## src/rtl/btn_operand_loader_pkg.sv

```systemverilog
// Shared definitions for the button-driven operand loader: button roles,
// debounce state encoding and the default debounce length.
package btn_operand_loader_pkg;

  localparam int BTN_LOAD_A = 0;
  localparam int BTN_LOAD_B = 1;
  localparam int BTN_CLR    = 2;

  localparam int DEFAULT_DEBOUNCE_CYCLES = 1000000;

  typedef enum logic [1:0] {
    S_LOW  = 2'd0,
    S_RISE = 2'd1,
    S_HIGH = 2'd2,
    S_FALL = 2'd3
  } db_state_e;

endpackage

```

## src/rtl/btn_operand_loader_debounce.sv

```systemverilog
// One push-button channel: 2-flop synchronizer, then a counting debounce FSM
// that outputs the clean level and a single-cycle press strobe on acceptance.
module btn_debounce
  import btn_operand_loader_pkg::*;
#(
  parameter int DEBOUNCE_CYCLES = DEFAULT_DEBOUNCE_CYCLES
) (
  input  logic clk,
  input  logic rst,
  input  logic i_btn,
  output logic o_level,
  output logic o_press
);

  localparam int CNT_W = $clog2(DEBOUNCE_CYCLES);
  localparam logic [CNT_W-1:0] CNT_ZERO = CNT_W'(0);
  localparam logic [CNT_W-1:0] CNT_ONE  = CNT_W'(1);
  localparam logic [CNT_W-1:0] CNT_LAST = CNT_W'(DEBOUNCE_CYCLES - 1);

  logic [1:0]       r_sync;
  logic             w_btn_s;
  db_state_e        r_state;
  logic [CNT_W-1:0] r_cnt;
  logic             r_level;
  logic             r_press;

  assign w_btn_s = r_sync[1];

  // Bring the raw asynchronous button into the clk domain.
  always_ff @(posedge clk or negedge rst) begin
    if (!rst) begin
      r_sync <= 2'b00;
    end else begin
      r_sync <= {r_sync[0], i_btn};
    end
  end

  // Debounce FSM: a level change is accepted only after DEBOUNCE_CYCLES
  // consecutive matching samples; any contrary sample restarts from the old level.
  always_ff @(posedge clk or negedge rst) begin
    if (!rst) begin
      r_state <= S_LOW;
      r_cnt   <= CNT_ZERO;
      r_level <= 1'b0;
      r_press <= 1'b0;
    end else begin
      r_press <= 1'b0;
      case (r_state)
        S_LOW: begin
          if (w_btn_s) begin
            r_state <= S_RISE;
            r_cnt   <= CNT_ONE;
          end
        end
        S_RISE: begin
          if (!w_btn_s) begin
            r_state <= S_LOW;
            r_cnt   <= CNT_ZERO;
          end else if (r_cnt == CNT_LAST) begin
            r_state <= S_HIGH;
            r_cnt   <= CNT_ZERO;
            r_level <= 1'b1;
            r_press <= 1'b1;
          end else begin
            r_cnt <= r_cnt + CNT_ONE;
          end
        end
        S_HIGH: begin
          if (!w_btn_s) begin
            r_state <= S_FALL;
            r_cnt   <= CNT_ONE;
          end
        end
        S_FALL: begin
          if (w_btn_s) begin
            r_state <= S_HIGH;
            r_cnt   <= CNT_ZERO;
          end else if (r_cnt == CNT_LAST) begin
            r_state <= S_LOW;
            r_cnt   <= CNT_ZERO;
            r_level <= 1'b0;
          end else begin
            r_cnt <= r_cnt + CNT_ONE;
          end
        end
        default: begin
          r_state <= S_LOW;
          r_cnt   <= CNT_ZERO;
          r_level <= 1'b0;
        end
      endcase
    end
  end

  assign o_level = r_level;
  assign o_press = r_press;

endmodule

```

## src/rtl/btn_operand_loader.sv

```systemverilog
// Debounced button front end that captures sw into operand registers A/B
// or clears them, flagging each update with a one-cycle upd strobe.
module btn_operand_loader
  import btn_operand_loader_pkg::*;
#(
  parameter int DEBOUNCE_CYCLES = DEFAULT_DEBOUNCE_CYCLES,
  parameter int DATA_W          = 8,
  parameter int NUM_BTN         = 3
) (
  input  logic              clk,
  input  logic              rst,
  input  logic [NUM_BTN-1:0] btn,
  input  logic [DATA_W-1:0] sw,
  output logic [DATA_W-1:0] a,
  output logic [DATA_W-1:0] b,
  output logic              a_valid,
  output logic              b_valid,
  output logic              upd,
  output logic [NUM_BTN-1:0] btn_db
);

  logic [NUM_BTN-1:0] w_press;
  logic [DATA_W-1:0]  r_a;
  logic [DATA_W-1:0]  r_b;
  logic               r_a_valid;
  logic               r_b_valid;
  logic               r_upd;

  for (genvar gi = 0; gi < NUM_BTN; gi++) begin : g_btn
    btn_debounce #(
      .DEBOUNCE_CYCLES(DEBOUNCE_CYCLES)
    ) u_debounce (
      .clk    (clk),
      .rst    (rst),
      .i_btn  (btn[gi]),
      .o_level(btn_db[gi]),
      .o_press(w_press[gi])
    );
  end

  // Operand registers; clear wins over any load accepted in the same cycle.
  always_ff @(posedge clk or negedge rst) begin
    if (!rst) begin
      r_a       <= '0;
      r_b       <= '0;
      r_a_valid <= 1'b0;
      r_b_valid <= 1'b0;
      r_upd     <= 1'b0;
    end else begin
      r_upd <= |w_press;
      if (w_press[BTN_CLR]) begin
        r_a       <= '0;
        r_b       <= '0;
        r_a_valid <= 1'b0;
        r_b_valid <= 1'b0;
      end else begin
        if (w_press[BTN_LOAD_A]) begin
          r_a       <= sw;
          r_a_valid <= 1'b1;
        end
        if (w_press[BTN_LOAD_B]) begin
          r_b       <= sw;
          r_b_valid <= 1'b1;
        end
      end
    end
  end

  assign a       = r_a;
  assign b       = r_b;
  assign a_valid = r_a_valid;
  assign b_valid = r_b_valid;
  assign upd     = r_upd;

endmodule
```

## config.mk

```make
export PLATFORM = ihp-sg13g2
export DESIGN_NAME = btn_operand_loader
export DESIGN_NICKNAME = d
export VERILOG_FILES = /design/src/rtl/btn_operand_loader_pkg.sv /design/src/rtl/btn_operand_loader_debounce.sv /design/src/rtl/btn_operand_loader.sv
export SDC_FILE = /design/constraint.sdc
export NUM_CORES = 1
export LEC_CHECK = 0
export ABC_AREA = 1
export BUFFER_PORTS_ARGS = -buffer_cell sg13g2_buf_2
export CAP_MARGIN = 20
export CORE_MARGIN = 17
export CORE_UTILIZATION = 59
export DETAILED_ROUTE_END_ITERATION = 12
export PLACE_DENSITY = 0.81
export SLEW_MARGIN = 20
export SYNTH_ARGS = -nofsm -noshare
export SYNTH_HDL_FRONTEND = slang
export SYNTH_SLANG_ARGS = --single-unit
```

## constraint.sdc

```tcl
create_clock -name clk -period 2.1 [get_ports clk]
set_input_delay 0.21 -clock clk [delete_from_list [all_inputs] [get_ports clk]]
set_output_delay 0.21 -clock clk [all_outputs]
set_load 0.02 [all_outputs]
```

==> key figures, run 1 <==
Global routing
  • Total gr overflow: 0
  • First-pass GRT wire length: between 20000 and 25000 um
  • Vias in the first global route: 3821
  • Initial antenna violation count: 0
  • Largest net degree at the start of global routing: 17
  • Total GRT Usage: 8.342%

Logic synthesis
  • Synthesized Nets: 553
  • Predominant post-synthesis flop cell: dfrbpq_1
  • Synth top area share: 56.86%
  • Post-synthesis sequential area ratio: a little under three fifths
  • Cells after Synth: 540
  • Largest family of logic cells by synthesized area: simple AND/OR/NAND/NOR gates
  • Simple logic cell fraction of the synthesized area: 23.06%
  • Syn Area/Cell: 15.48 um^2
  • Netlist cell types: 22
  • Xor and xnor fraction of the mapped netlist area: under 10%
  • Post-synth top area cell: dfrbpq_1
  • Most frequent cell after synthesis: inv_1
  • Syn Std Cell Area: 8357 um^2
  • Main area contributors after synthesis: dfrbpq_1 (57%), o21ai_1 (9.0%), inv_1 (6.6%)
  • Multiplexer share of the synthesized area: 0%
  • Synth Register Bits: just under 100
  • Yosys warnings: 1
  • Compound-Gate Fraction of Synth Area: between 10% and 20%
  • Commonest cells post-synth: inv_1 (101), dfrbpq_1 (97), o21ai_1 (83)

Worst setup path
  • Worst endpoint required time: 2.32 ns
  • CP arrival: around 2.2 ns
  • CP max stage cell: dfrbpq_1
  • Setup CP Type: flip-flop to flip-flop
  • Max stage delay on crit path: 0.21 ns
  • CP max FO: 4
  • Worst path cell trace: nand2_2, nor3_1, nand4_1, buf_2, nor3_2, nand3_1, nor3_2, nand3_1, nor3_2, buf_2, nand3_1, nand3_1, nand2_1
  • CP most frequent cell: nand3_1
  • Critical Path Start Type: flip-flop
  • Nature of the critical path endpoint: flip-flop

Detailed routing
  • Via-per-instance ratio: 6.135
  • Initial DRT Pass Iterations: 4
  • WL final: 14120 um
  • ANT nets after route: 0
  • Drt initial violations: roughly 290
  • Vias: 3908
  • Detailed-route DRC error count: 0
  • Avg WL per Cell: around 22 um

Timing
  • Max_slew headroom: a little under 90%
  • Skew final: around 0.0048 ns
  • Setup TNS Final: 0 ns
  • Final hold violation count: 0
  • Max Freq: 0.5086 GHz
  • WHS: around 0.053 ns
  • Post-layout minimum cycle time: between 1.5 and 2 ns
  • Max-fanout violation count: 1
  • Worst slew pin tran: 0.2674 ns
  • Final period util: between 90% and 100%
  • Max-slew violations: 0
  • # setup viols final: 0

Floorplan
  • Die Ht: between 150 and 200 um
  • Ports: 35
  • Die area: 23410 um^2
  • Placeable Area: 13440 um^2
  • Initial core utilization: ~62%
  • Core Rows: 30
  • Tap Count: 0
  • Die W: 153.0 um

Power and ir drop
  • Peak VDD IR: 0.006844 V
  • Total Power: 0.003779 W
  • Leak: approximately 300 nW
  • Pwr per Cell Area: between 400 and 500 nW/um^2

Place
  • Placed Cells: 590
  • Hpwl dp: 10300 um
  • Routability cong.: between 0.4 and 0.5
  • Port buffer count: 34

Finish
  • Fillers: around 640
  • Post-layout util: roughly 70%
  • Area delta synth->final: 12.44%
  • Diode count: 0
  • Share of layout cells above drive strength 1: 10.83%
  • Non-filler cells, final: 637
  • Nets: ~640

Clock network
  • Clk Tree Root Cell: buf_4
  • Clk pin slew, worst setup/hold paths: 0.04 ns
  • Clock buffer depth: 2
  • CTS Buf Count: 17
  • # H-tree levels: 4
  • CTS tree: built
  • Number of clock sinks: 97
  • Clock Latency Late Sink: 0.33 ns

Outcome
  • Failing checks: max-fanout violations
  • Outcome: finished with violations

Worst hold path
  • Hold Crit Class: input pin to flip-flop

Job
  • Max Cap Violations: 0
-- final cells by class --
cell class / count / area (um^2) / area share [%]
Timing Repair Buffer: 78 / 660.4 / 7.028
Clock inverter: 15 / 81.65 / 0.8689
Sequential cell: 97 / 4752 / 50.57
Inverter: 102 / 557.0 / 5.928
Clock buffer: 17 / 391.9 / 4.171
Multi-Input combinational cell: 328 / 2954 / 31.43
-- flip-flops by register name, indices dropped and copies added, names as in the netlist --
| signal | cells |
|---|---|
| g_btn.u_debounce.r_state | 6 |
| b | 8 |
| a_valid | 1 |
| g_btn.u_debounce.o_level | 3 |
| upd | 1 |
| b_valid | 1 |
| a | 8 |
| g_btn.u_debounce.o_press | 3 |
| g_btn.u_debounce.r_cnt | 60 |
| g_btn.u_debounce.r_sync | 6 |
-- cell usage in the layout (no fill, tap or decap) --
master         Yosys  layout
inv_1            101     116
dfrbpq_1          97      97
o21ai_1           83      83
nand2_1           65      65
nand3_1           55      55
nor2_1            40      40
buf_1             13      38
buf_2              0      37
nor3_1            16      16
a21oi_1           16      16
buf_8              0      16
nand4_1           12      12
nor3_2            10      10
nand2b_1           7       7
xnor2_1            5       5
nand3b_1           4       4
nor4_1             3       3
nand2_2            3       3
nor2b_1            3       3
xor2_1             3       3
dlygate4sd3_1      0       3
inv_2              1       1
nor2_2             1       1
and2_1             1       1
a21o_1             1       1
buf_4              0       1
-- repair_timing --
item                                   in CTS  in global routing
endpoints found under the hold margin       3                  0
hold buffers                                3                  0
setup buffers                               0                 12
resized for setup                           0                  0
setup endpoints to repair                   0                 10
-- worst max-delay path, delay by kind of cell (launching register included) --
| family | cells | cell delay (ns) |
|---|---|---|
| buffers and inverters | 2 | 0.25 |
| DFF | 1 | 0.21 |
| and+or+nand+nor | 11 | 1.40 |
-- kinds of logic (layout without fill, tap and decap cells) --
| group | Yosys count | in the layout |
|---|---|---|
| AOI/OAI and AO/OA | 100 | 100 |
| xor gates and xnor gates | 8 | 8 |
| buffers and inverters | 115 | 212 |
| DFF | 97 | 97 |
| and+or+nand+nor | 220 | 220 |
-- path summary, 6_finish.rpt --
| path | startpoint | endpoint | slack, ns | depth (start not counted) |
|---|---|---|---|---|
| max in group asynchronous | rst | g_btn[2].u_debounce.r_cnt[8] | 1.39 | 3 |
| hold / removal | sw[3] | b[3] | 0.05 | 3 |
| setup / recovery | g_btn[1].u_debounce.r_cnt[0] | g_btn[1].u_debounce.r_cnt[19] | 0.13 | 13 |
| hold reg to reg | g_btn[2].u_debounce.r_sync[0] | g_btn[2].u_debounce.r_sync[1] | 0.20 | 0 |
| setup reg to reg | g_btn[1].u_debounce.r_cnt[0] | g_btn[1].u_debounce.r_cnt[19] | 0.13 | 13 |
| min in group asynchronous | rst | g_btn[1].u_debounce.r_cnt[16] | 0.13 | 1 |
-- metrics by stage --
stage	instance area [um^2]	setup slack, ns
2_1_floorplan	8357	0.4451
3_3_place_gp	8782	0.3042
3_5_place_dp	8782	0.1087
4_1_cts	9304	0.1096
5_1_grt	9397	-0.02888
6_report	9397	0.1339
-- report_power, final --
part | internal, W | switching [W] | total [W]
Sequential | 0.00251 | 0.0000236 | 0.00253
Clock | 0.000596 | 0.000463 | 0.00106
Combinational | 0.0000526 | 0.000133 | 0.000186
Total | 0.00316 | 0.000620 | 0.00378
-- metal layers --
metal	up-vias	track usage [%]	wire [um]
Metal5	-	0	1
Metal3	142	12.04	5724
Metal2	1746	22.44	7768
Metal1	2018	-	-
Metal4	2	0.1749	624
No activity file was read; power rests on OpenSTA's default activity.
==> inputs of run 2 (changes only) <==
--- a/config.mk
+++ b/config.mk
@@ -11,6 +11,7 @@
 export CORE_MARGIN = 17
 export CORE_UTILIZATION = 59
 export DETAILED_ROUTE_END_ITERATION = 12
+export GPL_TIMING_DRIVEN = 0
 export PLACE_DENSITY = 0.81
 export SLEW_MARGIN = 20
 export SYNTH_ARGS = -nofsm -noshare
==> run 2 against run 1 <==
Via count up 0.87%. Largest cell class unchanged. Global-route usage is 0.20 points lower. Non-clock buffer count increased by 14. Highest routed layer is now Metal4. Cell count grew 2.2%. Register-to-register slack gained 0.04 ns. The flow still finishes with violations (max-fanout violations). Clock skew grew 0.0044 ns. Routed wire length shrank 2.9%. Combinational power up 6%. Sequential share of layout area is 0.60 points lower.
==> key figures, run 2 (synthesized netlist as in run 1, its figures left out) <==
Finish
  • Sequential cell area: 4752 um^2 (unchanged)
  • Diode count: 0 (unchanged)
  • Nets: 651 (was 637)
  • Fillers: 631 (was 637)
  • Area delta synth->final: 13.79% (was 12.44%)
  • Largest Register: g_btn.u_debounce.r_cnt (unchanged)
  • Footprint of the multi-input gates: 2961 um^2 (was 2954 um^2)
  • Max reg flops: 60 (unchanged)
  • Share of layout cells above drive strength 1: 10.60% (was 10.83%)
  • Most frequent cells in the layout: inv_1 (116), dfrbpq_1 (97), o21ai_1 (83) (unchanged)
  • Most common cell after layout, fill and taps aside: inv_1 (unchanged)
  • Post-layout util: 70.73% (was 69.89%)

Floorplan
  • Die Ht: 153.0 um (unchanged)
  • Core Rows: 30 (unchanged)
  • Placeable Area: 13440 um^2 (unchanged)
  • Initial core utilization: 62.16% (unchanged)
  • Die area: 23410 um^2 (unchanged)
  • Ports: 35 (unchanged)
  • Die W: 153.0 um (unchanged)
  • Tap Count: 0 (unchanged)

Power and ir drop
  • Peak VDD IR: 0.01001 V (was 0.006844 V)
  • NetSw: 0.0006261 W (was 0.0006198 W)
  • Internal power: 0.003165 W (was 0.003159 W)
  • Sequential share of power: 66.9% (was 67.0%)
  • Leak: 295.8 nW (was 300.4 nW)
  • Clock Power Share: 27.9% (was 28.0%)
  • Switching Share: 16.51% (was 16.40%)
  • Combinational share of power: 5.2% (was 4.9%)
  • Pwr per Cell Area: 398.7 nW/um^2 (was 402.1 nW/um^2)

Global routing
  • Initial antenna violation count: 0 (unchanged)
  • First-pass GRT wire length: 22490 um (was 23120 um)
  • Total GRT Usage: 8.144% (was 8.342%)
  • Metal3 usage: 12.84% (was 12.04%)
  • Vias in the first global route: 3839 (was 3821)
  • Largest net degree at the start of global routing: 17 (unchanged)
  • Total gr overflow: 0 (unchanged)
  • Metal4 usage: 0.07773% (was 0.1749%)
  • Grt peak-use layer: Metal2 (unchanged)
  • Metal2 usage: 20.58% (was 22.44%)

Outcome
  • Failing checks: max-fanout violations (unchanged)
  • Outcome: finished with violations (unchanged)

Clock network
  • CTS tree: built (unchanged)
  • Clock buffer depth: 2 (unchanged)
  • Clk pin slew, worst setup/hold paths: 0.04 ns (about the same)
  • Clk Tree Root Cell: buf_4 (unchanged)
  • Clock Latency Late Sink: 0.34 ns (was 0.33 ns)
  • Number of clock sinks: 97 (unchanged)
  • CTS Buf Count: 17 (unchanged)
  • # H-tree levels: 4 (unchanged)

Worst setup path
  • Worst path cell trace: nand2_2, nor3_2, nand4_1, nor3_2, nand3_1, nor3_2, nand3_1, nor3_2, nand2_1, nand2_1, nand3_1, nand2_1 (was nand2_2, nor3_1, nand4_1, buf_2, nor3_2, nand3_1, nor3_2, nand3_1, nor3_2, buf_2, nand3_1, nand3_1, nand2_1)
  • Worst setup path start: g_btn[1].u_debounce.r_cnt[0] (unchanged)
  • Setup CP Type: flip-flop to flip-flop (unchanged)
  • R2r setup slk: 0.18 ns (was 0.13 ns)
  • Reg2reg end: g_btn[1].u_debounce.r_cnt[18] (was g_btn[1].u_debounce.r_cnt[19])
  • CP most frequent cell: nor3_2 (was nand3_1)
  • Crit-path leading delay family: simple AND/OR/NAND/NOR gates (unchanged)
  • Max stage delay on crit path: 0.23 ns (was 0.21 ns)
  • Bufs and invs on worst path: 0 (was 2)
  • Worst endpoint required time: 2.32 ns (about the same)
  • R2R depth: 12 (was 13)
  • Nature of the critical path endpoint: flip-flop (unchanged)
  • Worst flop-to-flop path startpoint: g_btn[1].u_debounce.r_cnt[0] (unchanged)
  • CP arrival: 2.14 ns (was 2.19 ns)
  • Critical Path Start Type: flip-flop (unchanged)
  • CP max FO: 5 (was 4)
  • CP max stage cell: dfrbpq_1 (unchanged)

Detailed routing
  • Initial DRT Pass Iterations: 4 (unchanged)
  • WL final: 13700 um (was 14120 um)
  • Drt initial violations: 323 (was 291)
  • Vias: 3942 (was 3908)
  • Detailed-route DRC error count: 0 (unchanged)
  • Via-per-instance ratio: 6.055 (was 6.135)
  • ANT nets after route: 0 (unchanged)
  • Avg WL per Cell: 21.05 um (was 22.16 um)

Timing
  • Max Freq: 0.5202 GHz (was 0.5086 GHz)
  • Final period util: 91.54% (was 93.62%)
  • Setup TNS Final: 0 ns (unchanged)
  • Post-layout minimum cycle time: 1.922 ns (was 1.966 ns)
  • # setup viols final: 0 (unchanged)
  • Max-slew violations: 0 (unchanged)
  • Skew final: 0.009233 ns (was 0.004805 ns)
  • Worst slew pin tran: 0.2870 ns (was 0.2674 ns)
  • Max-fanout violation count: 1 (unchanged)
  • Max_slew headroom: 88.55% (was 89.33%)
  • Final hold violation count: 0 (unchanged)
  • WHS: 0.04394 ns (was 0.05286 ns)

Worst hold path
  • Hold Crit Class: input pin to flip-flop (unchanged)
  • Hold Path End: b[2] (was b[3])
  • Worst hold path cell count: 3 (unchanged)
  • Hold path startpoint: sw[2] (was sw[3])

Place
  • Routability cong.: 0.4693 (was 0.4660)
  • Port buffer count: 34 (unchanged)
  • Hpwl dp: 9940 um (was 10300 um)

Job
  • Max Cap Violations: 0 (unchanged)
run 2: cell count changes in the layout (fill, tap and decap cells not counted), sizes merged:
cell	change
buf	+14
run 2: metrics by stage:
step                      instance area [um^2]  total power [W]  std cells  setup slack (ns)
after floorplan                           8357         0.002663        540            0.4451
after global placement                    8666         0.002728        574            0.2119
after detailed placement                  8883         0.002753        604            0.1189
after CTS                                 9406         0.003813        639           0.09458
after global routing                      9509         0.003923        651          -0.04559
final                                     9509         0.003792        651            0.1777
run 2: layout make-up:
class	instances	share of cell area [%]
Sequential cell	97	49.97
Clock inverter	15	0.8586
Multi-Input combinational cell	328	31.14
Timing Repair Buffer	79	7.060
Buffer	13	0.9922
Inverter	102	5.858
Clock buffer	17	4.121
run 2: power by group through the flow:
stage	registers, W	logic [W]	clock network [W]
final	0.00254	0.000197	0.00106
after detailed placement	0.00256	0.000192	0
after CTS	0.00254	0.000196	0.00108
after global placement	0.00256	0.000165	0
after global routing	0.00254	0.000224	0.00116
after floorplan	0.00256	0.000106	0
run 2: what timing repair did:
action | 4_1_cts | 5_1_grt
endpoints found under the setup margin | 0 | 10
setup buffers | 0 | 12
endpoints found under the hold margin | 3 | 0
hold buffers | 3 | 0
resized for setup | 0 | 1
run 2: how the worst max path moves through the flow:
stage                                     to  slack [ns]  cells past startpoint
2_1_floorplan  g_btn[2].u_debounce.r_cnt[19]        0.45                     11
3_3_place_gp   g_btn[2].u_debounce.r_cnt[17]        0.21                     10
3_5_place_dp   g_btn[1].u_debounce.r_cnt[18]        0.12                     12
4_1_cts        g_btn[1].u_debounce.r_cnt[18]        0.09                     12
5_1_grt        g_btn[0].u_debounce.r_cnt[19]       -0.05                     13
6_report       g_btn[1].u_debounce.r_cnt[18]        0.18                     12
run 2: routing by layer:
layer / wire [um] / share of wire [%]
Metal2: 7120 / 52
Metal3: 6055 / 44
Metal4: 528 / 3.9
Metal5: 0 / 0
run 2: worst min-delay path: cells and delay by family:
| family | cells | cell delay, ns |
|---|---|---|
| buffers and inverters | 1 | 0.06 |
| and+or+nand+nor | 1 | 0.04 |
| AOI/OAI and AO/OA | 1 | 0.04 |
==> inputs of run 3 (changes only) <==
--- a/config.mk
+++ b/config.mk
@@ -9,10 +9,10 @@
 export BUFFER_PORTS_ARGS = -buffer_cell sg13g2_buf_2
 export CAP_MARGIN = 20
 export CORE_MARGIN = 17
-export CORE_UTILIZATION = 59
+export CORE_UTILIZATION = 64
 export DETAILED_ROUTE_END_ITERATION = 12
 export GPL_TIMING_DRIVEN = 0
-export PLACE_DENSITY = 0.81
+export PLACE_DENSITY = 0.87
 export SLEW_MARGIN = 20
 export SYNTH_ARGS = -nofsm -noshare
 export SYNTH_HDL_FRONTEND = slang
==> constraint.sdc (replaced) <==
create_clock -name clk -period 2.5 [get_ports clk]
set_input_delay 0.25 -clock clk [delete_from_list [all_inputs] [get_ports clk]]
set_output_delay 0.25 -clock clk [all_outputs]
set_load 0.02 [all_outputs]
==> run 3 against run 2 <==
The flow still finishes with violations (max-fanout violations). Sequential share of layout area rose by 0.59 points. Count of clock-buffer cells in the layout did not move. Critical path depth did not move. Clock skew fell by 0.0018 ns. Routed wire length rose by 0.58%. Non-clock buffer count fell by 13. Critical path type unchanged. Largest cell class unchanged.
==> key figures, run 3 (synthesized netlist as in run 1, its figures left out) <==
Worst setup path
  • R2r setup slk: 0.43 ns (was 0.18 ns)
  • CP arrival: 2.29 ns (was 2.14 ns)
  • Reg2reg end: g_btn[2].u_debounce.r_cnt[19] (was g_btn[1].u_debounce.r_cnt[18])
  • Critical Path Start Type: flip-flop (unchanged)
  • Setup CP Type: flip-flop to flip-flop (unchanged)
  • Worst endpoint required time: 2.71 ns (was 2.32 ns)
  • R2R depth: 12 (unchanged)
  • Worst flop-to-flop path startpoint: g_btn[2].u_debounce.r_cnt[1] (was g_btn[1].u_debounce.r_cnt[0])
  • Nature of the critical path endpoint: flip-flop (unchanged)
  • CP max FO: 6 (was 5)

Finish
  • Share of layout cells above drive strength 1: 10.34% (was 10.60%)
  • Diode count: 0 (unchanged)
  • Nets: 638 (was 651)
  • Sequential cell area: 4752 um^2 (unchanged)
  • Post-layout util: 75.37% (was 70.73%)
  • Fillers: 516 (was 631)
  • Most common cell after layout, fill and taps aside: inv_1 (unchanged)
  • Footprint of the multi-input gates: 2954 um^2 (was 2961 um^2)
  • Area delta synth->final: 12.46% (was 13.79%)
  • Max reg flops: 60 (unchanged)
  • Fin area: 9399 um^2 (was 9509 um^2)
  • Largest Register: g_btn.u_debounce.r_cnt (unchanged)
  • Most frequent cells in the layout: inv_1 (116), dfrbpq_1 (97), o21ai_1 (83) (unchanged)

Detailed routing
  • Initial DRT Pass Iterations: 4 (unchanged)
  • Via-per-instance ratio: 6.108 (was 6.055)
  • WL final: 13780 um (was 13700 um)
  • Avg WL per Cell: 21.60 um (was 21.05 um)
  • Vias: 3897 (was 3942)
  • Detailed-route DRC error count: 0 (unchanged)
  • ANT nets after route: 0 (unchanged)
  • Drt initial violations: 363 (was 323)

Global routing
  • Vias in the first global route: 3837 (was 3839)
  • First-pass GRT wire length: 23170 um (was 22490 um)
  • Total gr overflow: 0 (unchanged)
  • Initial antenna violation count: 0 (unchanged)
  • Total GRT Usage: 9.094% (was 8.144%)
  • Largest net degree at the start of global routing: 17 (unchanged)

Outcome
  • Outcome: finished with violations (unchanged)
  • Failing checks: max-fanout violations (unchanged)

Clock network
  • Hold_buf cts: 3 (unchanged)
  • CTS Buf Count: 17 (unchanged)
  • Number of clock sinks: 97 (unchanged)
  • CTS tree: built (unchanged)
  • Clock buffer depth: 2 (unchanged)
  • Clk Tree Root Cell: buf_4 (unchanged)
  • Post-CTS Setup Bufs: 0 (unchanged)
  • # H-tree levels: 4 (unchanged)
  • Clk pin slew, worst setup/hold paths: 0.04 ns (about the same)
  • Quantity of gates resized following cts: 0 (unchanged)
  • Clock Latency Late Sink: 0.34 ns (about the same)

Worst hold path
  • Hold path startpoint: sw[3] (was sw[2])
  • Hold Crit Class: input pin to flip-flop (unchanged)
  • Hold Path End: a[3] (was b[2])
  • Worst hold path cell count: 3 (unchanged)

Place
  • DP Worst Slack: 0.4689 ns (was 0.1189 ns)
  • Routability cong.: 0.4610 (was 0.4693)
  • Dpl cell area: 8876 um^2 (was 8883 um^2)
  • Hpwl dp: 10460 um (was 9940 um)
  • Port buffer count: 34 (unchanged)

Floorplan
  • Ports: 35 (unchanged)
  • Die Ht: 148.3 um (was 153.0 um)
  • Die W: 148.3 um (was 153.0 um)
  • Core Rows: 29 (was 30)
  • Tap Count: 0 (unchanged)
  • Initial core utilization: 67.02% (was 62.16%)
  • Placeable Area: 12470 um^2 (was 13440 um^2)
  • Die area: 21980 um^2 (was 23410 um^2)

Timing
  • WHS: 0.08981 ns (was 0.04394 ns)
  • Final hold violation count: 0 (unchanged)
  • Skew final: 0.007438 ns (was 0.009233 ns)
  • Fin worst setup slack: 0.4252 ns (was 0.1777 ns)
  • Post-layout minimum cycle time: 2.075 ns (was 1.922 ns)
  • Max Freq: 0.4820 GHz (was 0.5202 GHz)
  • Max-slew violations: 0 (unchanged)
  • Final period util: 82.99% (was 91.54%)
  • Unrepaired setup endpoints after global routing: no
  • Max-fanout violation count: 1 (unchanged)
  • Setup TNS Final: 0 ns (unchanged)
  • Max_slew headroom: 88.96% (was 88.55%)
  • # setup viols final: 0 (unchanged)
  • Worst slew pin tran: 0.2768 ns (was 0.2870 ns)

Power and ir drop
  • Leak: 250.5 nW (was 295.8 nW)
  • Pwr per Cell Area: 339.1 nW/um^2 (was 398.7 nW/um^2)
  • Peak VDD IR: 0.002992 V (was 0.01001 V)

Job
  • Max Cap Violations: 0 (unchanged)
==> run 3: report_power, final <==
part | internal [W] | switching (W)
Combinational | 0.0000490 | 0.000114
Clock | 0.000501 | 0.000391
Sequential | 0.00211 | 0.0000227
==> run 3: area by class of cell <==
| cell class | count | share of cell area (%) |
|---|---|---|
| sequential | 97 | 50.56 |
| clock buffer | 17 | 4.170 |
| multi-input combinational | 328 | 31.43 |
| buffer | 13 | 1.004 |
| timing repair buffer | 66 | 6.042 |
| inverter | 102 | 5.927 |
| clock inverter | 15 | 0.8687 |
==> run 3: worst max-delay path: stages (launching register included) <==
cell      delay (ns)
dfrbpq_1        0.19
nand2_2         0.10
nor3_2          0.12
nand4_1         0.26
nor3_2          0.19
nand4_1         0.26
nor3_2          0.22
nand3_1         0.24
nor2_2          0.10
nand3_1         0.09
nand2_1         0.05
nand2_1         0.06
nor2b_1         0.07
==> run 3: worst max path at each step <==
| stage | start | slack, ns | cells past startpoint | endpoint |
|---|---|---|---|---|
| floorplan | g_btn[2].u_debounce.r_cnt[1] | 0.85 | 11 | g_btn[2].u_debounce.r_cnt[19] |
| global placement | g_btn[2].u_debounce.r_cnt[1] | 0.64 | 11 | g_btn[2].u_debounce.r_cnt[19] |
| detailed placement | g_btn[2].u_debounce.r_cnt[1] | 0.47 | 12 | g_btn[2].u_debounce.r_cnt[19] |
| CTS | g_btn[2].u_debounce.r_cnt[1] | 0.46 | 12 | g_btn[2].u_debounce.r_cnt[19] |
| global route | g_btn[2].u_debounce.r_cnt[1] | 0.22 | 12 | g_btn[2].u_debounce.r_cnt[19] |
| finish | g_btn[2].u_debounce.r_cnt[1] | 0.43 | 12 | g_btn[2].u_debounce.r_cnt[19] |
==> run 3: layer usage <==
layer | GRT usage (%) | wire, um
Metal3 | 12.65 | 5624
Metal5 | 0 | 2
Metal2 | 24.93 | 7494
Metal4 | 0.2721 | 661
==> run 3: metrics by stage <==
stage	cells	power, W
global placement	574	0.002289
CTS	638	0.003203
floorplan	540	0.002237
detailed placement	603	0.002312
finish	638	0.003187
global route	638	0.003292
